This design was run with modified .lib files in place of the original ASAP7 PDK's. Gate delays, capacitances and power were changed (see the excerpt below), so these are not the results of the original ASAP7. The PDK's .lef, .gds and wire RC files are unchanged.

===== src/rtl/mod3_pkg.sv =====
// ============================================================================
// Module      : mod3_pkg
// Description : Shared one-hot phase constants and monitor state type for the
//               mod-3 phase counter and its consumers.
// Revision    : 1.0 - initial release
// ============================================================================
`default_nettype none

package mod3_pkg;

  localparam logic [2:0] PH_Q0       = 3'b001;
  localparam logic [2:0] PH_Q1       = 3'b010;
  localparam logic [2:0] PH_Q2       = 3'b100;
  localparam logic [1:0] IDX_INVALID = 2'd3;

  typedef enum logic [0:0] {
    HUNT   = 1'b0,
    LOCKED = 1'b1
  } mon_state_t;

endpackage

`default_nettype wire


===== src/rtl/mod3_phase_decode.sv =====
// ============================================================================
// Module      : mod3_phase_decode
// Description : Combinational one-hot phase to binary index decoder with a
//               valid flag; any non one-hot code maps to IDX_INVALID.
// Revision    : 1.0 - initial release
// ============================================================================
`default_nettype none

module mod3_phase_decode
  import mod3_pkg::*;
(
  input  logic [2:0] phase,
  output logic [1:0] idx,
  output logic       valid
);

  always_comb begin
    idx   = IDX_INVALID;
    valid = 1'b0;
    case (phase)
      PH_Q0: begin idx = 2'd0; valid = 1'b1; end
      PH_Q1: begin idx = 2'd1; valid = 1'b1; end
      PH_Q2: begin idx = 2'd2; valid = 1'b1; end
      default: begin
        idx   = IDX_INVALID;
        valid = 1'b0;
      end
    endcase
  end

endmodule

`default_nettype wire


===== src/rtl/mod3_phase_monitor.sv =====
// ============================================================================
// Module      : mod3_phase_monitor
// Description : Checks the Q0->Q1->Q2 one-hot phase order, reporting lock,
//               mismatch pulses, a sticky error flag and completed rounds.
// Revision    : 1.0 - initial release
// ============================================================================
`default_nettype none

module mod3_phase_monitor
  import mod3_pkg::*;
#(
  parameter int ROUND_W     = 8,
  parameter int LOCK_ROUNDS = 2
) (
  input  logic               clk,
  input  logic               reset,
  input  logic               begin_op,
  input  logic [2:0]         phase_in,
  input  logic               err_clear,
  output logic [1:0]         phase_idx,
  output logic               locked,
  output logic               phase_err,
  output logic               err_sticky,
  output logic               round_done,
  output logic [ROUND_W-1:0] round_cnt
);

  localparam int c_LOCK_COUNT = 3 * LOCK_ROUNDS;
  localparam int c_GOOD_W     = $clog2(c_LOCK_COUNT + 1);

  logic [1:0]          w_idx;
  logic                w_valid;
  logic                w_has_exp;
  logic [1:0]          w_exp_idx;
  logic                w_match;
  logic                w_round;
  logic                w_set_sticky;
  mon_state_t          w_state_next;
  logic [c_GOOD_W-1:0] w_good_next;

  logic [1:0]          r_prev_idx;
  logic                r_prev_begin;
  logic                r_prev_q1_ok;
  mon_state_t          r_state;
  logic [c_GOOD_W-1:0] r_good_cnt;

  mod3_phase_decode u_decode (
    .phase (phase_in),
    .idx   (w_idx),
    .valid (w_valid)
  );

  // An invalid predecessor carries no expectation: the next valid sample re-anchors.
  always_comb begin
    w_has_exp = 1'b1;
    w_exp_idx = 2'd0;
    if (r_prev_begin) begin
      w_exp_idx = 2'd0;
    end else if (r_prev_idx == IDX_INVALID) begin
      w_has_exp = 1'b0;
    end else if (r_prev_idx == 2'd2) begin
      w_exp_idx = 2'd0;
    end else begin
      w_exp_idx = r_prev_idx + 2'd1;
    end
  end

  assign w_match = w_valid && (!w_has_exp || (w_idx == w_exp_idx));
  assign w_round = w_match && (w_idx == 2'd2) && r_prev_q1_ok;

  always_comb begin
    w_state_next = r_state;
    w_good_next  = r_good_cnt;
    w_set_sticky = 1'b0;
    case (r_state)
      HUNT: begin
        if (!w_match) begin
          w_good_next = '0;
        end else if (r_good_cnt == c_GOOD_W'(c_LOCK_COUNT - 1)) begin
          w_state_next = LOCKED;
          w_good_next  = '0;
        end else begin
          w_good_next = r_good_cnt + c_GOOD_W'(1);
        end
      end
      LOCKED: begin
        if (!w_match) begin
          w_state_next = HUNT;
          w_good_next  = '0;
          w_set_sticky = 1'b1;
        end
      end
      default: begin
        w_state_next = HUNT;
        w_good_next  = '0;
      end
    endcase
  end

  always_ff @(posedge clk or posedge reset) begin
    if (reset) begin
      r_prev_idx   <= 2'd2;
      r_prev_begin <= 1'b1;
      r_prev_q1_ok <= 1'b0;
      r_state      <= HUNT;
      r_good_cnt   <= '0;
      phase_err    <= 1'b0;
      err_sticky   <= 1'b0;
      round_done   <= 1'b0;
      round_cnt    <= '0;
    end else begin
      r_prev_idx   <= w_idx;
      r_prev_begin <= begin_op;
      r_prev_q1_ok <= w_match && (w_idx == 2'd1);
      r_state      <= w_state_next;
      r_good_cnt   <= w_good_next;
      phase_err    <= !w_match;
      round_done   <= w_round;
      // Setting wins over a simultaneous clear.
      if (w_set_sticky) begin
        err_sticky <= 1'b1;
      end else if (err_clear) begin
        err_sticky <= 1'b0;
      end
      if (begin_op) begin
        round_cnt <= '0;
      end else if (w_round) begin
        round_cnt <= round_cnt + ROUND_W'(1);
      end
    end
  end

  assign phase_idx = r_prev_idx;
  assign locked    = (r_state == LOCKED);

endmodule

`default_nettype wire

===== config.mk =====
export PLATFORM = asap7
export DESIGN_NAME = mod3_phase_monitor
export DESIGN_NICKNAME = d
export VERILOG_FILES = /design/src/rtl/mod3_pkg.sv /design/src/rtl/mod3_phase_decode.sv /design/src/rtl/mod3_phase_monitor.sv
export SDC_FILE = /design/constraint.sdc
export NUM_CORES = 1
export LEC_CHECK = 0
export ABC_AREA = 1
export BUFFER_PORTS_ARGS = -buffer_cell BUFx2_ASAP7_75t_R
export CAP_MARGIN = 20
export CORE_MARGIN = 2
export CORE_UTILIZATION = 57
export CORNER = WC
export DETAILED_ROUTE_END_ITERATION = 7
export PLACE_DENSITY = 0.84
export SETUP_SLACK_MARGIN = 50.0
export SYNTH_ARGS = -nofsm -noshare
export SYNTH_HDL_FRONTEND = slang
export SYNTH_SLANG_ARGS = --single-unit
export WC_NLDM_LIB_FILES = /design/modified/asap7sc7p5t_AO_RVT_SS_nldm_211120.lib /design/modified/asap7sc7p5t_INVBUF_RVT_SS_nldm_220122.lib /design/modified/asap7sc7p5t_OA_RVT_SS_nldm_211120.lib /design/modified/asap7sc7p5t_SIMPLE_RVT_SS_nldm_211120.lib /design/modified/asap7sc7p5t_SEQ_RVT_SS_nldm_220123.lib

===== constraint.sdc =====
# times in ps, capacitances in fF
create_clock -name clk -period 740 [get_ports clk]
set_clock_uncertainty 15 [all_clocks]
set_input_delay 37 -clock clk [delete_from_list [all_inputs] [get_ports clk]]
set_output_delay 37 -clock clk [all_outputs]
set_load 1 [all_outputs]

===== asap7_excerpts/config.mk =====
# Excerpt of asap7/config.mk
# A value set with ?= is a default, which the design's own settings replace.
export DONT_USE_CELLS          = *x1p*_ASAP7* *xp*_ASAP7*
export DONT_USE_CELLS          += SDF* ICG*
export MIN_ROUTING_LAYER       ?= M2
export MIN_CLK_ROUTING_LAYER   ?= M4
export MAX_ROUTING_LAYER       ?= M7

===== asap7_excerpts/tech.lef =====
# Excerpt of asap7/lef/asap7_tech_1x_201209.lef
LAYER M1
  TYPE ROUTING ;
  DIRECTION VERTICAL ;
  PITCH 0.036 ;
  WIDTH 0.018 ;
END M1
LAYER M2
  TYPE ROUTING ;
  DIRECTION HORIZONTAL ;
  WIDTH 0.018 ;
  PITCH 0.045 0.036 ;
END M2
LAYER M3
  TYPE ROUTING ;
  DIRECTION VERTICAL ;
  PITCH 0.036 ;
  WIDTH 0.018 ;
END M3
LAYER M4
  TYPE ROUTING ;
  DIRECTION HORIZONTAL ;
  PITCH 0.048 ;
  WIDTH 0.024 ;
END M4
LAYER M5
  TYPE ROUTING ;
  DIRECTION VERTICAL ;
  PITCH 0.048 ;
  WIDTH 0.024 ;
END M5
LAYER M6
  TYPE ROUTING ;
  DIRECTION HORIZONTAL ;
  PITCH 0.064 ;
  WIDTH 0.032 ;
END M6
LAYER M7
  TYPE ROUTING ;
  DIRECTION VERTICAL ;
  PITCH 0.064 ;
  WIDTH 0.032 ;
  TYPE ROUTING ;
  DIRECTION VERTICAL ;
END M7
# Excerpt of asap7/lef/asap7sc7p5t_28_R_1x_220121a.lef
SITE asap7sc7p5t
  CLASS CORE ;
  SIZE 0.054 BY 0.270 ;
END asap7sc7p5t

===== asap7_excerpts/setRC.tcl =====
# Excerpt of asap7/setRC.tcl
# kohm/um and fF/um, for estimates until the routed wires are extracted.
set_layer_rc -layer M2 -resistance 4.62311E-02 -capacitance 1.84542E-01
set_layer_rc -layer M3 -resistance 3.63251E-02 -capacitance 1.53955E-01
set_layer_rc -layer M4 -resistance 2.03083E-02 -capacitance 1.89434E-01
set_layer_rc -layer M5 -resistance 1.93005E-02 -capacitance 1.71593E-01
set_layer_rc -layer M6 -resistance 1.18619E-02 -capacitance 1.76146E-01
set_layer_rc -layer M7 -resistance 1.25311E-02 -capacitance 1.47030E-01
set_wire_rc -signal -resistance 3.23151E-02 -capacitance 1.73323E-01
set_wire_rc -clock -resistance 5.13971E-02 -capacitance 1.44549E-01

===== asap7_excerpts/modified/cells.lib =====
/* Modified .lib (not the original ASAP7 values) */
/* An excerpt, not the whole library; the values are the modified ones that the flow read. It holds,
   for a selection of cell families, the type with the most total area after synthesis of the first
   run. Some cells of the worst setup path after layout of the first run are included. Some of that
   path's arcs have their delay table, with only the index points near the path's slews and loads.
   Where several tables fit an arc's edges, the slowest sets its delay; tables that set no delay on
   this path are left out. The other tables are samples, cut to their first index points. All files
   have the units and conditions of the first. Everything else is left out. */
/* /design/modified/asap7sc7p5t_AO_RVT_SS_nldm_211120.lib (modified) */
library (asap7sc7p5t_AO_RVT_SS_nldm_211120) {
  delay_model : table_lookup;
  capacitive_load_unit (1,ff);
  leakage_power_unit : "1pW";
  time_unit : "1ps";
  voltage_unit : "1V";
  input_threshold_pct_fall : 50;
  input_threshold_pct_rise : 50;
  nom_voltage : 0.63;
  output_threshold_pct_fall : 50;
  output_threshold_pct_rise : 50;
  slew_lower_threshold_pct_fall : 10;
  slew_lower_threshold_pct_rise : 10;
  slew_upper_threshold_pct_fall : 90;
  slew_upper_threshold_pct_rise : 90;
  lu_table_template (delay_template_7x7_x1) {
    variable_1 : input_net_transition;
    variable_2 : total_output_net_capacitance;
  }
  power_lut_template (power_template_7x7_x1) {
    variable_1 : input_transition_time;
    variable_2 : total_output_net_capacitance;
  }
  cell (AOI21x1_ASAP7_75t_R) {
    area : 0.11664;
    leakage_power () {
      value : 2604.63;
    }
    pin (Y) {
      direction : output;
      function : "(!A1 * !B) + (!A2 * !B)";
      timing () {
        related_pin : "A1";
        timing_sense : negative_unate;
        timing_type : combinational;
        cell_rise (delay_template_7x7_x1) {
          index_1 ("20, 40");
          index_2 ("5.76, 11.52");
          values ( \
            "62.4315, 107.409", \
            "68.4277, 113.488" \
          );
        }
      }
      internal_power () {
        related_pin : "B";
        when : "(!A1 * !A2)";
        rise_power (power_template_7x7_x1) {
          index_1 ("5, 10");
          index_2 ("0.36, 0.72, 1.44");
          values ( \
            "0.254828, 0.257948, 0.260984", \
            "0.250436, 0.252091, 0.256386" \
          );
        }
      }
    }
    pin (A1) {
      direction : input;
      capacitance : 0.926505;
      rise_capacitance : 0.918729;
      fall_capacitance : 0.926505;
    }
    pin (A2) {
      direction : input;
      capacitance : 0.796817;
      rise_capacitance : 0.796817;
      fall_capacitance : 0.794793;
    }
    pin (B) {
      direction : input;
      capacitance : 0.959715;
      rise_capacitance : 0.959715;
      fall_capacitance : 0.957816;
    }
  }
}
/* /design/modified/asap7sc7p5t_INVBUF_RVT_SS_nldm_220122.lib (modified) */
library (asap7sc7p5t_INVBUF_RVT_SS_nldm_211120) {
  lu_table_template (delay_template_7x7_x1) {
    variable_1 : input_net_transition;
    variable_2 : total_output_net_capacitance;
  }
  cell (BUFx2_ASAP7_75t_R) {
    area : 0.0729;
    leakage_power () {
      value : 3526.63;
    }
    pin (Y) {
      direction : output;
      function : "A";
      timing () {
        related_pin : "A";
        timing_sense : positive_unate;
        timing_type : combinational;
        cell_rise (delay_template_7x7_x1) {
          index_1 ("5, 10");
          index_2 ("1.44, 2.88, 5.76");
          values ( \
            "42.2243, 51.3893, 68.1021", \
            "45.5063, 54.7123, 71.2532" \
          );
        }
      }
    }
    pin (A) {
      direction : input;
      capacitance : 0.4052;
      rise_capacitance : 0.4052;
      fall_capacitance : 0.4051;
    }
  }
  cell (INVx1_ASAP7_75t_R) {
    area : 0.04374;
    leakage_power () {
      value : 650.585;
    }
    pin (Y) {
      direction : output;
      function : "!A";
      timing () {
        related_pin : "A";
        timing_sense : negative_unate;
        timing_type : combinational;
        cell_fall (delay_template_7x7_x1) {
          index_1 ("40, 80");
          index_2 ("0.72, 1.44");
          values ( \
            "29.0999, 38.1243", \
            "39.2439, 52.2529" \
          );
        }
      }
    }
    pin (A) {
      direction : input;
      capacitance : 0.596129;
      rise_capacitance : 0.596129;
      fall_capacitance : 0.595455;
    }
  }
}
/* /design/modified/asap7sc7p5t_OA_RVT_SS_nldm_211120.lib (modified) */
library (asap7sc7p5t_OA_RVT_SS_nldm_211120) {
  lu_table_template (delay_template_7x7_x1) {
    variable_1 : input_net_transition;
    variable_2 : total_output_net_capacitance;
  }
  cell (OAI21x1_ASAP7_75t_R) {
    area : 0.11664;
    leakage_power () {
      value : 2882.91;
    }
    pin (Y) {
      direction : output;
      function : "(!A1 * !A2) + (!B)";
    }
    pin (A1) {
      direction : input;
      capacitance : 1.17219;
      rise_capacitance : 1.17219;
      fall_capacitance : 1.16107;
    }
    pin (A2) {
      direction : input;
      capacitance : 0.996778;
      rise_capacitance : 0.996778;
      fall_capacitance : 0.994649;
    }
    pin (B) {
      direction : input;
      capacitance : 1.33102;
      rise_capacitance : 1.32997;
      fall_capacitance : 1.33102;
    }
  }
  cell (OAI22x1_ASAP7_75t_R) {
    area : 0.1458;
    pin (Y) {
      direction : output;
      function : "(!A1 * !A2) + (!B1 * !B2)";
      timing () {
        related_pin : "B1";
        timing_sense : negative_unate;
        timing_type : combinational;
        when : "(A1 * A2 * !B2)";
        cell_rise (delay_template_7x7_x1) {
          index_1 ("40, 80, 160");
          index_2 ("0.72, 1.44, 2.88");
          values ( \
            "35.6851, 42.7817, 55.6359", \
            "44.3565, 52.926, 68.0457", \
            "55.8992, 66.6751, 85.7533" \
          );
        }
      }
    }
    pin (A1) {
      direction : input;
      capacitance : 1.12447;
      rise_capacitance : 1.11549;
      fall_capacitance : 1.12447;
    }
    pin (A2) {
      direction : input;
      capacitance : 1.28226;
      rise_capacitance : 1.28226;
      fall_capacitance : 1.27997;
    }
    pin (B1) {
      direction : input;
      capacitance : 1.0262;
      rise_capacitance : 1.0262;
      fall_capacitance : 1.02334;
    }
    pin (B2) {
      direction : input;
      capacitance : 1.18386;
      rise_capacitance : 1.18386;
      fall_capacitance : 1.17127;
    }
  }
}
/* /design/modified/asap7sc7p5t_SIMPLE_RVT_SS_nldm_211120.lib (modified) */
library (asap7sc7p5t_SIMPLE_RVT_SS_nldm_211120) {
  lu_table_template (delay_template_7x7_x1) {
    variable_1 : input_net_transition;
    variable_2 : total_output_net_capacitance;
  }
  power_lut_template (power_template_7x7_x1) {
    variable_1 : input_transition_time;
    variable_2 : total_output_net_capacitance;
  }
  cell (AND2x2_ASAP7_75t_R) {
    area : 0.08748;
    leakage_power () {
      value : 3139.26;
    }
    pin (Y) {
      direction : output;
      function : "(A * B)";
      timing () {
        related_pin : "A";
        timing_sense : positive_unate;
        timing_type : combinational;
        cell_rise (delay_template_7x7_x1) {
          index_1 ("5, 10, 20");
          index_2 ("1.44, 2.88");
          values ( \
            "32.5813, 39.1143", \
            "34.2232, 40.7529", \
            "37.2394, 43.7488" \
          );
        }
      }
    }
    pin (A) {
      direction : input;
      capacitance : 0.340097;
      rise_capacitance : 0.340097;
      fall_capacitance : 0.332237;
    }
    pin (B) {
      direction : input;
      capacitance : 0.372695;
      rise_capacitance : 0.372315;
      fall_capacitance : 0.372695;
    }
  }
  cell (NAND2x1_ASAP7_75t_R) {
    area : 0.08748;
    leakage_power () {
      value : 1438.06;
    }
    pin (Y) {
      direction : output;
      function : "(!A) + (!B)";
      internal_power () {
        related_pin : "B";
        rise_power (power_template_7x7_x1) {
          index_1 ("5, 10");
          index_2 ("0.72, 1.44, 2.88");
          values ( \
            "0.255476, 0.263467, 0.26928", \
            "0.244984, 0.254989, 0.261919" \
          );
        }
      }
    }
    pin (A) {
      direction : input;
      capacitance : 0.758417;
      rise_capacitance : 0.758417;
      fall_capacitance : 0.731784;
    }
    pin (B) {
      direction : input;
      capacitance : 0.758044;
      rise_capacitance : 0.757969;
      fall_capacitance : 0.758044;
    }
  }
  cell (NAND3x1_ASAP7_75t_R) {
    area : 0.16038;
    pin (Y) {
      direction : output;
      function : "(!A) + (!B) + (!C)";
      timing () {
        related_pin : "C";
        timing_sense : negative_unate;
        timing_type : combinational;
        cell_rise (delay_template_7x7_x1) {
          index_1 ("80, 160, 320");
          index_2 ("1.44, 2.88");
          values ( \
            "63.0243, 76.5596", \
            "86.6742, 105.022", \
            "120.907, 145.393" \
          );
        }
      }
    }
    pin (A) {
      direction : input;
      capacitance : 0.988346;
      rise_capacitance : 0.987444;
      fall_capacitance : 0.988346;
    }
    pin (B) {
      direction : input;
      capacitance : 0.96031;
      rise_capacitance : 0.96031;
      fall_capacitance : 0.924353;
    }
    pin (C) {
      direction : input;
      capacitance : 0.91781;
      rise_capacitance : 0.91781;
      fall_capacitance : 0.874809;
    }
  }
  cell (NOR2x1_ASAP7_75t_R) {
    area : 0.08748;
    leakage_power () {
      value : 1839.44;
    }
    pin (Y) {
      direction : output;
      function : "(!A * !B)";
    }
    pin (A) {
      direction : input;
      capacitance : 0.930803;
      rise_capacitance : 0.903961;
      fall_capacitance : 0.930803;
    }
    pin (B) {
      direction : input;
      capacitance : 0.946097;
      rise_capacitance : 0.946097;
      fall_capacitance : 0.944392;
    }
  }
  cell (NOR2x2_ASAP7_75t_R) {
    area : 0.1458;
    pin (Y) {
      direction : output;
      function : "(!A * !B)";
      timing () {
        related_pin : "B";
        timing_sense : negative_unate;
        timing_type : combinational;
        cell_fall (delay_template_7x7_x1) {
          index_1 ("160, 320");
          index_2 ("5.76, 11.52");
          values ( \
            "72.085, 98.2592", \
            "100.055, 135.761" \
          );
        }
      }
    }
    pin (A) {
      direction : input;
      capacitance : 1.79203;
      rise_capacitance : 1.74095;
      fall_capacitance : 1.79203;
    }
    pin (B) {
      direction : input;
      capacitance : 1.90795;
      rise_capacitance : 1.90795;
      fall_capacitance : 1.90545;
    }
  }
  cell (TIEHIx1_ASAP7_75t_R) {
    area : 0.04374;
    leakage_power () {
      value : 1.77178;
    }
    pin (H) {
      direction : output;
      function : "1";
    }
  }
  cell (XOR2x2_ASAP7_75t_R) {
    area : 0.16038;
    leakage_power () {
      value : 3554.85;
    }
    pin (Y) {
      direction : output;
      function : "(A * !B) + (!A * B)";
      timing () {
        related_pin : "A";
        timing_sense : positive_unate;
        timing_type : combinational;
        when : "!B";
        cell_rise (delay_template_7x7_x1) {
          index_1 ("5, 10, 20");
          index_2 ("1.44, 2.88, 5.76");
          values ( \
            "54.7503, 64.87, 82.3062", \
            "57.1644, 67.2625, 84.6864", \
            "61.3232, 71.4209, 88.8168" \
          );
        }
      }
    }
    pin (A) {
      direction : input;
      capacitance : 0.999761;
      rise_capacitance : 0.924538;
      fall_capacitance : 0.999761;
    }
    pin (B) {
      direction : input;
      capacitance : 1.06336;
      rise_capacitance : 1.06336;
      fall_capacitance : 1.05392;
    }
  }
}
/* /design/modified/asap7sc7p5t_SEQ_RVT_SS_nldm_220123.lib (modified) */
library (asap7sc7p5t_SEQ_RVT_SS_nldm_220123) {
  lu_table_template (delay_template_7x7) {
    variable_1 : input_net_transition;
    variable_2 : total_output_net_capacitance;
  }
  power_lut_template (passive_power_template_7x1) {
    variable_1 : input_transition_time;
  }
  cell (DFFASRHQNx1_ASAP7_75t_R) {
    area : 0.37908;
    leakage_power () {
      value : 4364.79;
    }
    pin (QN) {
      direction : output;
      function : "IQN";
      timing () {
        related_pin : "CLK";
        timing_sense : non_unate;
        timing_type : rising_edge;
        cell_fall (delay_template_7x7) {
          index_1 ("80, 160");
          index_2 ("1.44, 2.88, 5.76");
          values ( \
            "153.933, 173.264, 201.215", \
            "175.237, 194.562, 222.516" \
          );
        }
      }
    }
    pin (CLK) {
      direction : input;
      capacitance : 0.48172;
      rise_capacitance : 0.48172;
      fall_capacitance : 0.48107;
      internal_power () {
        when : "(!D * !RESETN * !SETN * !QN)";
        rise_power (passive_power_template_7x1) {
          index_1 ("5, 10");
          values ( \
            "0.193164, 0.191733" \
          );
        }
      }
    }
    pin (D) {
      direction : input;
      capacitance : 0.58587;
      rise_capacitance : 0.58587;
      fall_capacitance : 0.579079;
    }
    pin (RESETN) {
      direction : input;
      capacitance : 0.781468;
      rise_capacitance : 0.781468;
      fall_capacitance : 0.778183;
    }
    pin (SETN) {
      direction : input;
      capacitance : 1.13932;
      rise_capacitance : 1.13932;
      fall_capacitance : 1.13875;
    }
    ff (IQN,IQNN) {
      clear : "!SETN";
      clocked_on : "CLK";
      next_state : "!D";
      preset : "!RESETN";
    }
  }
}

(results with the modified .lib)
; ---- Word-level counts from Yosys, hierarchy flattened
; Index checks and enable logic that the tools add are counted.
[totals]
latch_bits = 0
input_bits = 7
mem_bits_rw = 0
n_memories = 0
romBits = 0
out_inout_bits = 14
wordCells = 54
reg_bits = 19
[classes]
div = 0
n_shift = 0
n_reduce_logical = 10
n_lt_le_gt_ge = 0
bitwise_logic = 1
eq_ne = 10
n_mux = 21
n_mul = 0
addsub = 3
[ops]
columns = operator, count
row1 = 8-bit two-way mux, 2
row2 = 1-bit two-way mux, 10
row3 = 3-bit two-way mux, 3
row4 = "8-bit by 1-bit adder with 8-bit output, second input constant", 1
row5 = "2-bit equality test, second input constant", 3
row6 = "3-bit equality test, second input constant", 2
row7 = 2-bit two-way mux, 3
row8 = 2-bit one-hot mux with 3 select lines, 1
row9 = 3-bit one-hot mux with 2 select lines, 1
row10 = 1-bit logical AND, 4
row11 = 2-bit nonzero test, 2
row12 = "3-bit by 1-bit adder with 3-bit output, second input constant", 1
row13 = "3-bit by 1-bit equality test with 1-bit output, second input constant", 1
row14 = "3-bit by 2-bit equality test with 1-bit output, second input constant", 1
row15 = 3-bit OR reduction, 1
row16 = "2-bit by 1-bit adder with 2-bit output, second input constant", 1
row17 = "2-bit by 1-bit equality test with 1-bit output, second input constant", 1
row18 = 2-bit equality test, 1
row19 = 1-bit logical NOT, 2
row20 = "2-bit inequality test, second input constant", 1
row21 = 1-bit one-hot mux with 2 select lines, 1
row22 = 1-bit logical OR, 1
row23 = 1-bit inverter, 1

; ---- Depth between registers and ports, before layout
; Gate-level depths: netlist of the first run.
[depth]
depth_word = 11
depth_mapped = 10
mapped_depth_nobuf = 10

; ---- By module
; Synthesis of the first run repeated with hierarchy kept, for this count alone.
[hier_totals]
cells_unflattened = 124
hier_area_um2 = 17.423
[modules_own_cells]
columns = module, cells_per_inst, area_per_inst_um2, instances, seq_area_each_um2
row1 = mod3_phase_monitor, 111, 15.994, 1, 7.203
row2 = mod3_phase_decode, 13, 1.429, 1, 0.000

; ---- Worst setup path before layout of the first run
; No wires, ideal clock.
[synth_path]
kind = reg-to-reg
startpoint = reg r_prev_idx[0], in the netlist phase_idx[0]
endpoint = reg err_sticky
arrival_ps = 514.2
required_ps = 665.2
path_slack_ps = 151.0
n_path_buf = 0
synth_period_minus_slack_ps = 589.0
path_stages_with_launch = 8
setup_ps = 59.8
path_cell_list = DFFASRHQNx1 NAND3x1 INVx1 NAND2x1 NAND2x1 AOI21x1 NOR2x2 OAI22x1
[synth_between]
elab_chain_cells = 10
word_cells_on_any_way = 16
cone_classes = 1 x add/sub / 3 x eq/ne / 8 x mux / 4 x reduce/logical
[synth_lines]
columns = element, line_no
row1 = from (decl), mod3_phase_monitor.sv:41  ; logic [1:0] r_prev_idx;
row2 = from (signal assigned), mod3_phase_monitor.sv:112  ; r_prev_idx <= w_idx;
row3 = 2-bit by 1-bit adder with 2-bit output or 2-bit equality test (tied branches), "mod3_phase_monitor.sv:64, mod3_phase_monitor.sv:61"
row4 = 2-bit two-way mux, mod3_phase_monitor.sv:61  ; end else if (r_prev_idx == 2'd2) begin
row5 = 2-bit two-way mux, mod3_phase_monitor.sv:59  ; end else if (r_prev_idx == IDX_INVALID) begin
row6 = 2-bit two-way mux, mod3_phase_monitor.sv:57  ; if (r_prev_begin) begin
row7 = 2-bit equality test, mod3_phase_monitor.sv:68  ; assign w_match = w_valid && (!w_has_exp || (w_idx == w_exp_idx));
row8 = 1-bit logical OR *, mod3_phase_monitor.sv:68
row9 = 1-bit logical AND *, mod3_phase_monitor.sv:68
row10 = 1-bit two-way mux *, mod3_phase_monitor.sv:87  ; if (!w_match) begin
row11 = 1-bit two-way mux *, mod3_phase_monitor.sv:75  ; case (r_state)
row12 = 1-bit two-way mux or 2-bit nonzero test (tied branches), -
row13 = to (signal assigned), mod3_phase_monitor.sv:108  ; err_sticky <= 1'b0;
row14 = to (signal assigned), mod3_phase_monitor.sv:121  ; err_sticky <= 1'b1;
row15 = to (signal assigned), mod3_phase_monitor.sv:123  ; err_sticky <= 1'b0;
row16 = to (decl), mod3_phase_monitor.sv:23  ; output logic err_sticky,
; Mark *: on every way between the ends. The rest lies on a longest branch, timed or not.
; A chain may end at the register's enable or synchronous reset.

; ---- Final worst setup path of the first run
; Ends and elaborated chain as after synthesis.

; ---- Use of the excerpt's cells after synthesis of the first run
[synth_cell_usage]
columns = cell, count, total_area_um2
row1 = DFFASRHQNx1, 19, 7.203
row2 = NAND2x1, 25, 2.187
row3 = AOI21x1, 10, 1.166
row4 = NAND3x1, 6, 0.962
row5 = INVx1, 21, 0.919
row6 = XOR2x2, 5, 0.802
row7 = NOR2x1, 9, 0.787
row8 = BUFx2, 5, 0.364
row9 = AND2x2, 4, 0.350
row10 = OAI21x1, 3, 0.350
row11 = NOR2x2, 2, 0.292
row12 = OAI22x1, 2, 0.292
row13 = TIEHIx1, 1, 0.044
row14 = other types (9), 21, 2.304
row15 = all cells, 133, 18.021

; ---- Worst setup path after layout of the first run, arc by arc
; Extracted parasitics: loads include the wires, and delays are computed at the effective capacitance, not at the whole load.
[layout_path_start]
kind = reg-to-reg
launch_clock_arrival_ps = 124.0
[layout_arcs]
columns = cell, arc, edge_in_out, input_wire_delay_ps, in_slew_ps, load_fF, cell_delay_ps, out_arrival_ps
row1 = DFFASRHQNx1, CLK -> QN, rise -> fall, 0.0, 100.7, 3.22, 182.0, 305.9
row2 = NAND3x1, C -> Y, fall -> rise, 0.2, 87.0, 1.95, 70.0, 376.1
row3 = INVx1, A -> Y, rise -> fall, 0.2, 74.1, 0.81, 39.2, 415.5
row4 = NAND2x1, A -> Y, fall -> rise, 0.0, 40.9, 0.84, 34.3, 449.9
row5 = NAND2x1, B -> Y, rise -> fall, 0.1, 34.9, 1.75, 27.9, 477.9
row6 = AOI21x1, A1 -> Y, fall -> rise, 0.1, 32.1, 9.74, 96.8, 574.8
row7 = NOR2x2, B -> Y, rise -> fall, 0.8, 187.0, 7.17, 83.1, 658.7
row8 = OAI22x1, B1 -> Y, fall -> rise, 1.1, 91.0, 0.64, 44.9, 704.8
[layout_capture]
arrival_ps = 704.8
required_ps = 803.9
path_slack_ps = 99.1

(results with the modified .lib)
==> summary.txt, run 1 <==
OUTCOME
----------------------------------------------------------------------------------------
Outcome                                                                        completed

POWER
----------------------------------------------------------------------------------------
Power density of the placed cells                                           1773 nW/um^2
Design Power                                                                    39.84 uW
Leakage power of the design                                                     303.0 nW
Peak supply drop                                                                1.421 mV

SYNTH
----------------------------------------------------------------------------------------
Area fraction in compound gates after synthesis                                   0.1214
Average footprint of a synthesized cell                                     0.1355 sq um
Register bit count reported by yosys                                                  19
Post-synthesis cell type count                                                        22
Top flip-flop cell by instance count after synthesis                        DFFASRHQNx1_ASAP7_75t_R
Post-synthesis instance area                                                 18.02 sq um
Largest cells by area after synthesis                                       DFFASRHQNx1_ASAP7_75t_R (40%), NAND2x1_ASAP7_75t_R (12%), AOI21x1_ASAP7_75t_R (6.5%), NAND3x1_ASAP7_75t_R (5.3%), INVx1_ASAP7_75t_R (5.1%)
Cell type with the largest total area after synthesis                       DFFASRHQNx1_ASAP7_75t_R
Combinational family with the most area after synthesis                     simple AND/OR/NAND/NOR gates
Parity-gate share of the synthesized area counting xor and xnor cells            0.05340
Simple-gate share of the synthesized area                                         0.3350
Adder-cell share of the synthesized area                                               0
Top cell type's share of synthesized area                                         0.3997
Sequential-to-total area share from yosys stat                                    0.3997
Post-Synthesis Cells                                                                 133
Share of synthesized flip-flops with an asynchronous set or reset                  1.000
Number of warnings printed during yosys synthesis                                      1

SETUP PATH
----------------------------------------------------------------------------------------
Standard cell with the maximum stage delay on the critical path             DFFASRHQNx1_ASAP7_75t_R
Crit path top cell by count                                                 NAND2x1_ASAP7_75t_R
Data arrival time of the worst path                                               705 ps
Worst path buffer plus inverter count                                                  1
Timing startpoint of the critical path                                      phase_idx[0]
CP delay by family, top                                                     simple AND/OR/NAND/NOR gates
Endpoint required time on the critical path                                       804 ps
Stage delay of the slowest cell on the critical path                              182 ps
CP endpoint kind                                                                register
Series of cell instances along the critical path                            NAND3x1, INVx1, NAND2x1, NAND2x1, AOI21x1, NOR2x2, OAI22x1
Critical path startpoint category                                               register
Worst-path maximum fanout                                                              8
Worst reg2reg startpoint                                                    phase_idx[0]
Path type of the worst setup path                                           register to register

FLOW RUN
----------------------------------------------------------------------------------------
Max-cap violations                                                                     0

DRT
----------------------------------------------------------------------------------------
Routed via count divided by cell count                                             5.360
DRC Markers                                                                            0
Detail-routed net length per standard cell                                      1.378 um
Final WL                                                                          310 um
Antenna Violating Nets Remaining                                                       0
DRT Pass-1 Iters                                                                       3
Number of DRC markers after the initial detailed-route iteration                      47
Via count                                                                           1206

TIMING
----------------------------------------------------------------------------------------
Post-layout worst setup margin                                                  99.11 ps
Worst slew slack as a fraction of its limit                                       0.2739
Summed negative setup slack over all endpoints                                      0 ps
Hold Violations, Final                                                                 0
F_max                                                                           1560 MHz
Fin crit period                                                                 640.9 ps
Worst Max-Slew Pin Slew                                                         232.3 ps
Final Max Slew Viols                                                                   0
Count of endpoints failing setup in the final report                                   0
Setup repair after global routing missed its margin                                false
Final cycle utilization of the critical path                                      0.8661

CLOCKING
----------------------------------------------------------------------------------------
Clock-pin slew of the registers on the worst-case setup and hold paths            101 ps
Quantity of hold-fixing buffers added after cts                                       15
Clk root buf                                                                BUFx2_ASAP7_75t_R
Maximum number of buffers from clock root to sink                                      2
Clock insertion delay at the later pin of the skew report                         124 ps
Total number of clock tree sinks                                                      19
Total number of H-tree levels                                                          1
Total of cells resized after clock tree synthesis                                      0
Post-CTS repair timing setup buffer count                                              0
Number of buffers created by CTS                                                       3
TritonCTS clock tree                                                               built

GRT
----------------------------------------------------------------------------------------
Overall global routing resource usage                                            0.04358
Via count of the first global-routing pass                                          1205
Pin count of the biggest net entering global routing                                  20
GRT Residual Overflow                                                                  0
Global-route wire length before repair                                            528 um

DIE
----------------------------------------------------------------------------------------
Die outline width                                                               9.622 um
Overall die area                                                             92.58 sq um
Starting density of the core                                                      0.6000
Rows                                                                                  20
Number of top-level pins                                                              21
Die height                                                                      9.622 um
Floorplan core area                                                          30.03 sq um

WORST HOLD PATH
----------------------------------------------------------------------------------------
Class of the tightest hold or removal check                                 input port to register
Hold path start                                                                 begin_op

PLACED DESIGN
----------------------------------------------------------------------------------------
Total half-perimeter wirelength after legalization and detailed placement       251.3 um
Pre-CTS setup slack                                                             118.8 ps
Placed Instances                                                                     206
Final estimated routing congestion in global placement                            0.5206
Number of buffer cells added on primary ports                                         20

FINISH
----------------------------------------------------------------------------------------
Total number of nets in the final design                                             193
Utilization after layout                                                          0.7481
Layout-stage area growth over the synthesis result                                24.68%
Fraction of layout cells with a size suffix above 1                               0.3405
Post-route insts no fill                                                             225
Number of diodes added for antenna fixing                                              0

tightest hold or removal path: stages:
cell and delay [ps]:
BUFx2_ASAP7_75t_R 32, BUFx2_ASAP7_75t_R 54, AOI21x1_ASAP7_75t_R 34, NAND2x1_ASAP7_75t_R 24, NAND2x1_ASAP7_75t_R 16
routing by layer:
layer / routed length, um / up-vias / global-route usage
M7: 0 / - / 0
M6: 0 / 0 / 0
M5: 12 / 0 / 0.01414
M4: 22 / 16 / 0.01665
M3: 168 / 40 / 0.09508
M2: 107 / 662 / 0.08479
M1: - / 488 / -
cells in the mapped netlist, drive strengths merged, types with 3 or more instances:
library cell,number
AND2,4
AND4,3
AOI21,10
BUF,5
DFFASRHQN,19
INV,26
NAND2,29
NAND3,6
NOR2,11
NOR3,3
OAI21,3
XOR2,5
cells by family (layout without fill, tap and decap cells):
group / Yosys count / after routing
AOI/OAI and AO/OA: 19 / 19
xor gates and xnor gates: 6 / 6
buffers and inverters: 31 / 65
DFF: 19 / 19
other: 1 / 19
and+or+nand+nor: 57 / 57
flip-flops by register name, indices dropped and copies added, names as in the netlist:
register      flops
phase_err         1
r_prev_q1_ok      1
locked            1
r_good_cnt        3
err_sticky        1
phase_idx         2
r_prev_begin      1
round_cnt         8
round_done        1
cell type report:
class / instances / area, sq um
tap: 40 / 1.166
clock inverter: 1 / 0.07290
inverter: 26 / 1.239
fill: 142 / 7.567
sequential: 19 / 7.203
tie: 19 / 0.8311
timing repair buffer: 35 / 2.552
clock buffer: 3 / 0.2187
multi-input combinational: 82 / 9.185
cells in the final DEF (no fill, tap or decap), drive strengths merged:
| master | n |
|---|---|
| INV | 27 |
| OAI22 | 2 |
| DFFASRHQN | 19 |
| AND4 | 3 |
| OA21 | 2 |
| XOR2 | 5 |
| NOR3 | 3 |
| NOR2 | 11 |
| AO21 | 2 |
| NAND3 | 6 |
| NAND2 | 29 |
| AOI21 | 10 |
| TIEHI | 19 |
| XNOR2 | 1 |
| OAI21 | 3 |
| AND3 | 1 |
| BUF | 38 |
| AND2 | 4 |
power by group:
part / switching (mW) / total [mW] / internal [mW]
Combinational: 0.00589 / 0.0116 / 0.00549
Sequential: 0.00164 / 0.0164 / 0.0148
Clock: 0.00799 / 0.0118 / 0.00379
stage by stage:
stage / cell area (sq um) / hold slack [ps]
2_1_floorplan: 18.81 / -3.645
3_3_place_gp: 21.08 / 58.47
3_5_place_dp: 21.08 / 60.52
4_1_cts: 22.47 / 0.6984
5_1_grt: 22.47 / 2.282
6_report: 22.47 / 5.028
final timing paths:
check                                 to  slack, ps  cells past startpoint
min in group asynchronous  r_good_cnt[0]         38                      4
max in group asynchronous   r_prev_begin        529                      4
setup / recovery              err_sticky         99                      7
setup reg to reg              err_sticky         99                      7
hold / removal              round_cnt[6]          5                      5
hold reg to reg               err_sticky        103                      1
(Power assumes the default switching activity.)
==> inputs of run 2 (changes only) <==
--- a/config.mk
+++ b/config.mk
@@ -12,6 +12,7 @@
 export CORE_UTILIZATION = 57
 export CORNER = WC
 export DETAILED_ROUTE_END_ITERATION = 7
+export MAX_ROUTING_LAYER = M5
 export PLACE_DENSITY = 0.84
 export SETUP_SLACK_MARGIN = 50.0
 export SYNTH_ARGS = -nofsm -noshare
(results with the modified .lib)
==> run 2 against run 1 <==
Against the previous run: clock power is essentially flat; sequential cell count is the same; register-to-register slack got worse by 4 ps; hold slack got worse by 2.4 ps; first-iteration DRC count decreased by 17%; design area is 0.32% higher; via count increased by 1.0%; worst setup slack got worse by 3.9 ps; utilization rose by 0.24 points; count of clock-buffer cells in the layout unchanged.
==> summary.txt, run 2 (synthesis results as in run 1) <==
CLOCKING
----------------------------------------------------------------------------------------
Total number of H-tree levels                                                          1
Clock-pin slew of the registers on the worst-case setup and hold paths             99 ps
TritonCTS clock tree                                                               built
Maximum number of buffers from clock root to sink                                      2
Total number of clock tree sinks                                                      19
Clock insertion delay at the later pin of the skew report                         125 ps
Total of cells resized after clock tree synthesis                                      0
Number of buffers created by CTS                                                       3
Clk root buf                                                                BUFx2_ASAP7_75t_R

GRT
----------------------------------------------------------------------------------------
Via count of the first global-routing pass                                          1238
GRT Residual Overflow                                                                  0
Global-route wire length before repair                                            546 um
Pin count of the biggest net entering global routing                                  20
Overall global routing resource usage                                            0.05934

FINISH
----------------------------------------------------------------------------------------
Layout-stage area growth over the synthesis result                                25.08%
Highest-count cells in the layout ignoring fill and taps                    BUFx2_ASAP7_75t_R (39), NAND2x1_ASAP7_75t_R (25), INVx1_ASAP7_75t_R (20)
Most common cell after layout, fill and taps aside                          BUFx2_ASAP7_75t_R
Register containing the most flip-flops in the final layout                    round_cnt
Number of diodes added for antenna fixing                                              0
Layout Cell Area excl Fill                                                   22.54 sq um
Number of flip-flops under the largest register name                                   8
Utilization after layout                                                          0.7505
Total number of nets in the final design                                             194
Fraction of layout cells with a size suffix above 1                               0.3441
Post-route insts no fill                                                             226

DRT
----------------------------------------------------------------------------------------
Final WL                                                                          322 um
DRT Pass-1 Iters                                                                       3
DRC Markers                                                                            0
Via count                                                                           1218
M2 WL                                                                             103 um
Routed via count divided by cell count                                             5.389
Number of DRC markers after the initial detailed-route iteration                      39
M4 WL                                                                              27 um
Antenna Violating Nets Remaining                                                       0
Wire length on M3                                                                 177 um
Detail-routed net length per standard cell                                      1.425 um

TIMING
----------------------------------------------------------------------------------------
Final cycle utilization of the critical path                                      0.8713
F_max                                                                           1551 MHz
Setup repair after global routing missed its margin                                false
Hold Violations, Final                                                                 0
Summed negative setup slack over all endpoints                                      0 ps
Worst Max-Slew Pin Slew                                                         233.9 ps
Worst slew slack as a fraction of its limit                                       0.2689
Count of endpoints failing setup in the final report                                   0
Final Max Slew Viols                                                                   0
Fin crit period                                                                 644.8 ps

POWER
----------------------------------------------------------------------------------------
Internal power component                                                        24.08 uW
Part of the total power dissipated in combinational logic                          0.294
Design Power                                                                    40.07 uW
Leakage power of the design                                                     304.8 nW
Switching power                                                                 15.69 uW
Power density of the placed cells                                           1778 nW/um^2
Sequential share of power                                                          0.411
Clock Power Share                                                                  0.296
Peak supply drop                                                                1.157 mV
Proportion of total power due to net switching                                    0.3915

PLACED DESIGN
----------------------------------------------------------------------------------------
Number of buffer cells added on primary ports                                         20
Final estimated routing congestion in global placement                            0.5781
Total half-perimeter wirelength after legalization and detailed placement       251.6 um
Cell area after placement                                                    21.08 sq um
Placed Instances                                                                     206

DIE
----------------------------------------------------------------------------------------
Overall die area                                                             92.58 sq um
Die height                                                                      9.622 um
Starting density of the core                                                      0.6000
Die outline width                                                               9.622 um
Rows                                                                                  20
Number of top-level pins                                                              21
Floorplan core area                                                          30.03 sq um

SETUP PATH
----------------------------------------------------------------------------------------
Worst-path maximum fanout                                                              8
Stage delay of the slowest cell on the critical path                              182 ps
Critical path startpoint category                                               register
Crit path top cell by count                                                 NAND2x1_ASAP7_75t_R
CP endpoint kind                                                                register
Path type of the worst setup path                                           register to register
Standard cell with the maximum stage delay on the critical path             DFFASRHQNx1_ASAP7_75t_R
Series of cell instances along the critical path                            NAND3x1, INVx1, NAND2x1, NAND2x1, AOI21x1, NOR2x2, OAI22x1
Data arrival time of the worst path                                               712 ps
Endpoint required time on the critical path                                       807 ps

WORST HOLD PATH
----------------------------------------------------------------------------------------
Class of the tightest hold or removal check                                 input port to register

OUTCOME
----------------------------------------------------------------------------------------
Outcome                                                                        completed

FLOW RUN
----------------------------------------------------------------------------------------
Max-cap violations                                                                     0

-- run 2: layer usage --
metal | GRT usage | vias up | part of all wire
M1 | - | 490 | -
M2 | 0.08506 | 652 | 0.32
M3 | 0.1015 | 60 | 0.55
M4 | 0.01755 | 16 | 0.084
M5 | 0.01550 | 0 | 0.043
M6 | - | 0 | 0
M7 | - | - | 0
-- run 2: layout make-up --
cell class	count	area, sq um
Multi-Input combinational cell	82	9.185
Tie cell	19	0.8311
Inverter	26	1.239
Clock inverter	1	0.07290
Tap cell	40	1.166
Clock buffer	3	0.2187
Sequential cell	19	7.203
Fill cell	143	7.494
Timing Repair Buffer	36	2.624
-- run 2: worst paths after layout --
check,startpoint,to,slack [ps],cells after the start
setup / recovery,phase_idx[0],err_sticky,95,7
hold / removal,begin_op,round_cnt[6],3,5
setup reg to reg,phase_idx[0],err_sticky,95,7
hold reg to reg,err_sticky,err_sticky,103,1
max in group asynchronous,reset,r_prev_begin,525,4
min in group asynchronous,reset,r_good_cnt[0],42,4
-- run 2: timing repair --
| item | 4_1_cts | 5_1_grt |
|---|---|---|
| endpoints found under the setup margin | 0 | 0 |
| setup buffers | 0 | 0 |
| hold endpoints to repair | 32 | 0 |
| hold buffers | 16 | 0 |
-- run 2: stage by stage --
| stage | setup WS (ps) | hold slack [ps] |
|---|---|---|
| final | 95.22 | 2.626 |
| after global routing | 70.44 | 7.662 |
| after CTS | 99.09 | 0.09663 |
| after detailed placement | 121.0 | 59.07 |
| after global placement | 132.0 | 58.47 |
| after floorplan | 151.0 | -3.645 |
-- run 2: critical path: cells and delay by family (launching register included) --
kind / cells / cell delay, ps
AO/OA/AOI/OAI: 2 / 144
buffers and inverters: 1 / 40
AND/OR/NAND/NOR: 4 / 218
flip-flops: 1 / 182
-- run 2: power by group through the flow --
stage          Clock [mW]  Combinational (mW)  Sequential, mW
2_1_floorplan           0              0.0107          0.0157
3_3_place_gp            0              0.0106          0.0168
3_5_place_dp            0              0.0107          0.0169
4_1_cts            0.0122              0.0117          0.0165
5_1_grt            0.0127              0.0124          0.0166
6_report           0.0119              0.0118          0.0165
==> inputs of run 3 (changes only) <==
--- a/config.mk
+++ b/config.mk
@@ -13,7 +13,7 @@
 export CORNER = WC
 export DETAILED_ROUTE_END_ITERATION = 7
 export MAX_ROUTING_LAYER = M5
-export PLACE_DENSITY = 0.84
+export PLACE_DENSITY = 0.87
 export SETUP_SLACK_MARGIN = 50.0
 export SYNTH_ARGS = -nofsm -noshare
 export SYNTH_HDL_FRONTEND = slang
(results with the modified .lib)
==> run 3 against run 2 <==
Against the previous run: sequential power hardly changed; count of clock-buffer cells in the layout stayed put; die area stayed put; non-clock buffer count is 2 higher; hold slack better by 26 ps; sequential share of layout area is 0.21 points lower; critical path type unchanged.
==> summary.txt, run 3 (synthesis results as in run 1) <==
OUTCOME
----------------------------------------------------------------------------------------
Outcome                                                                        completed

GRT
----------------------------------------------------------------------------------------
M2 layer usage reported by global route                                          0.08609
Via count of the first global-routing pass                                          1238
GRT Residual Overflow                                                                  0
Fraction of M4 tracks used by global routing                                     0.01530
Pin count of the biggest net entering global routing                                  20
Fraction of M3 tracks used by global routing                                      0.1008
Overall global routing resource usage                                            0.06049
Most congested layer reported by global routing                                       M3
Global-route wire length before repair                                            549 um

POWER
----------------------------------------------------------------------------------------
Power density of the placed cells                                           1773 nW/um^2
Leakage power of the design                                                     308.4 nW
Peak supply drop                                                                1.326 mV

SETUP PATH
----------------------------------------------------------------------------------------
Critical path startpoint category                                               register
Worst-path maximum fanout                                                              8
Stage delay of the slowest cell on the critical path                              182 ps
CP endpoint kind                                                                register
Crit path top cell by count                                                 NAND2x1_ASAP7_75t_R
Standard cell with the maximum stage delay on the critical path             DFFASRHQNx1_ASAP7_75t_R
Series of cell instances along the critical path                            NAND3x1, INVx1, NAND2x1, NAND2x1, AOI21x1, NOR2x2, OAI22x1
Data arrival time of the worst path                                               714 ps
FF-to-FF setup slack                                                               94 ps
Path type of the worst setup path                                           register to register
Endpoint required time on the critical path                                       808 ps

FINISH
----------------------------------------------------------------------------------------
Utilization after layout                                                          0.7553
Number of flip-flops under the largest register name                                   8
Total number of nets in the final design                                             196
Register containing the most flip-flops in the final layout                    round_cnt
Layout-stage area growth over the synthesis result                                25.89%
Number of diodes added for antenna fixing                                              0
Fill cell count                                                                      151
Layout Cell Area excl Fill                                                   22.69 sq um
Highest-count cells in the layout ignoring fill and taps                    BUFx2_ASAP7_75t_R (41), NAND2x1_ASAP7_75t_R (25), INVx1_ASAP7_75t_R (20)
Fraction of layout cells with a size suffix above 1                               0.3511
Most common cell after layout, fill and taps aside                          BUFx2_ASAP7_75t_R

DRT
----------------------------------------------------------------------------------------
Detail-routed net length per standard cell                                      1.417 um
Number of DRC markers after the initial detailed-route iteration                       2
Final WL                                                                          323 um
DRC Markers                                                                            0
Routed via count divided by cell count                                             5.469
DRT Pass-1 Iters                                                                       2
Antenna Violating Nets Remaining                                                       0
Via count                                                                           1247

CLOCKING
----------------------------------------------------------------------------------------
Total number of clock tree sinks                                                      19
Clock insertion delay at the later pin of the skew report                         126 ps
Post-CTS repair timing setup buffer count                                              0
TritonCTS clock tree                                                               built
Total of cells resized after clock tree synthesis                                      0
Total number of H-tree levels                                                          1
Maximum number of buffers from clock root to sink                                      2
Number of buffers created by CTS                                                       3
Quantity of hold-fixing buffers added after cts                                       18
Clk root buf                                                                BUFx2_ASAP7_75t_R
Clock-pin slew of the registers on the worst-case setup and hold paths             97 ps

DIE
----------------------------------------------------------------------------------------
Number of top-level pins                                                              21
Overall die area                                                             92.58 sq um
Rows                                                                                  20
Starting density of the core                                                      0.6000
Die height                                                                      9.622 um
Die outline width                                                               9.622 um
Floorplan core area                                                          30.03 sq um

TIMING
----------------------------------------------------------------------------------------
F_max                                                                           1549 MHz
Final cycle utilization of the critical path                                      0.8725
Hold Violations, Final                                                                 0
Worst Max-Slew Pin Slew                                                         230.0 ps
Final Max Slew Viols                                                                   0
Count of endpoints failing setup in the final report                                   0
Setup repair after global routing missed its margin                                false
Summed negative setup slack over all endpoints                                      0 ps
Fin crit period                                                                 645.6 ps
Worst slew slack as a fraction of its limit                                       0.2813

PLACED DESIGN
----------------------------------------------------------------------------------------
Number of buffer cells added on primary ports                                         20
Total half-perimeter wirelength after legalization and detailed placement       256.5 um
Final estimated routing congestion in global placement                            0.5521
Cell area after placement                                                    21.08 sq um

WORST HOLD PATH
----------------------------------------------------------------------------------------
Class of the tightest hold or removal check                                 input port to register

FLOW RUN
----------------------------------------------------------------------------------------
Max-cap violations                                                                     0

==> run 3: worst max-delay path: cells and delay by family (launching register included) <==
family | cells | cell delay [ps]
buf+inv | 1 | 39
flops | 1 | 182
simple gates | 4 | 221
compound gates | 2 | 144
==> run 3: per-layer routing <==
layer,part of all wire,wire [um]
M4,0.068,22
M5,0.059,19
M2,0.33,107
M3,0.53,172
M7,0,0
M6,0,0
==> run 3: metrics by stage <==
| stage | power, mW | cells | setup WS, ps | hold WS (ps) |
|---|---|---|---|---|
| floorplan | 0.02640 | 151 | 151.0 | -3.645 |
| global placement | 0.02738 | 206 | 133.2 | 59.49 |
| detailed placement | 0.02768 | 206 | 109.7 | 60.14 |
| CTS | 0.04041 | 228 | 89.01 | 22.76 |
| global route | 0.04208 | 228 | 71.66 | 22.10 |
| finish | 0.04023 | 228 | 94.37 | 28.40 |
==> run 3: final cells by class <==
type                       count  area (sq um)  share of cell area
clock inverter                 1       0.07290            0.003213
sequential                    19         7.203              0.3175
multi-input combinational     82         9.185              0.4049
clock buffer                   3        0.2187            0.009640
timing repair buffer          38         2.770              0.1221
inverter                      26         1.239             0.05463
tap                           40         1.166             0.05141
tie                           19        0.8311             0.03663
==> run 3: worst paths after layout <==
check,start,to,cells after the start
worst max-delay path,phase_idx[0],err_sticky,7
worst min-delay path,err_clear,err_sticky,5
worst max register to register,phase_idx[0],err_sticky,7
worst min register to register,err_sticky,err_sticky,1
max in group asynchronous,reset,phase_idx[1],4
min in group asynchronous,reset,locked,4
==> run 3: report_power, final <==
part	internal (mW)	leakage (nW)	total, mW	switching [mW]
clock network	0.00377	6.27	0.0118	0.00801
registers	0.0147	41.8	0.0164	0.00158
logic	0.00563	260	0.0121	0.00619
total	0.0242	308	0.0402	0.0158
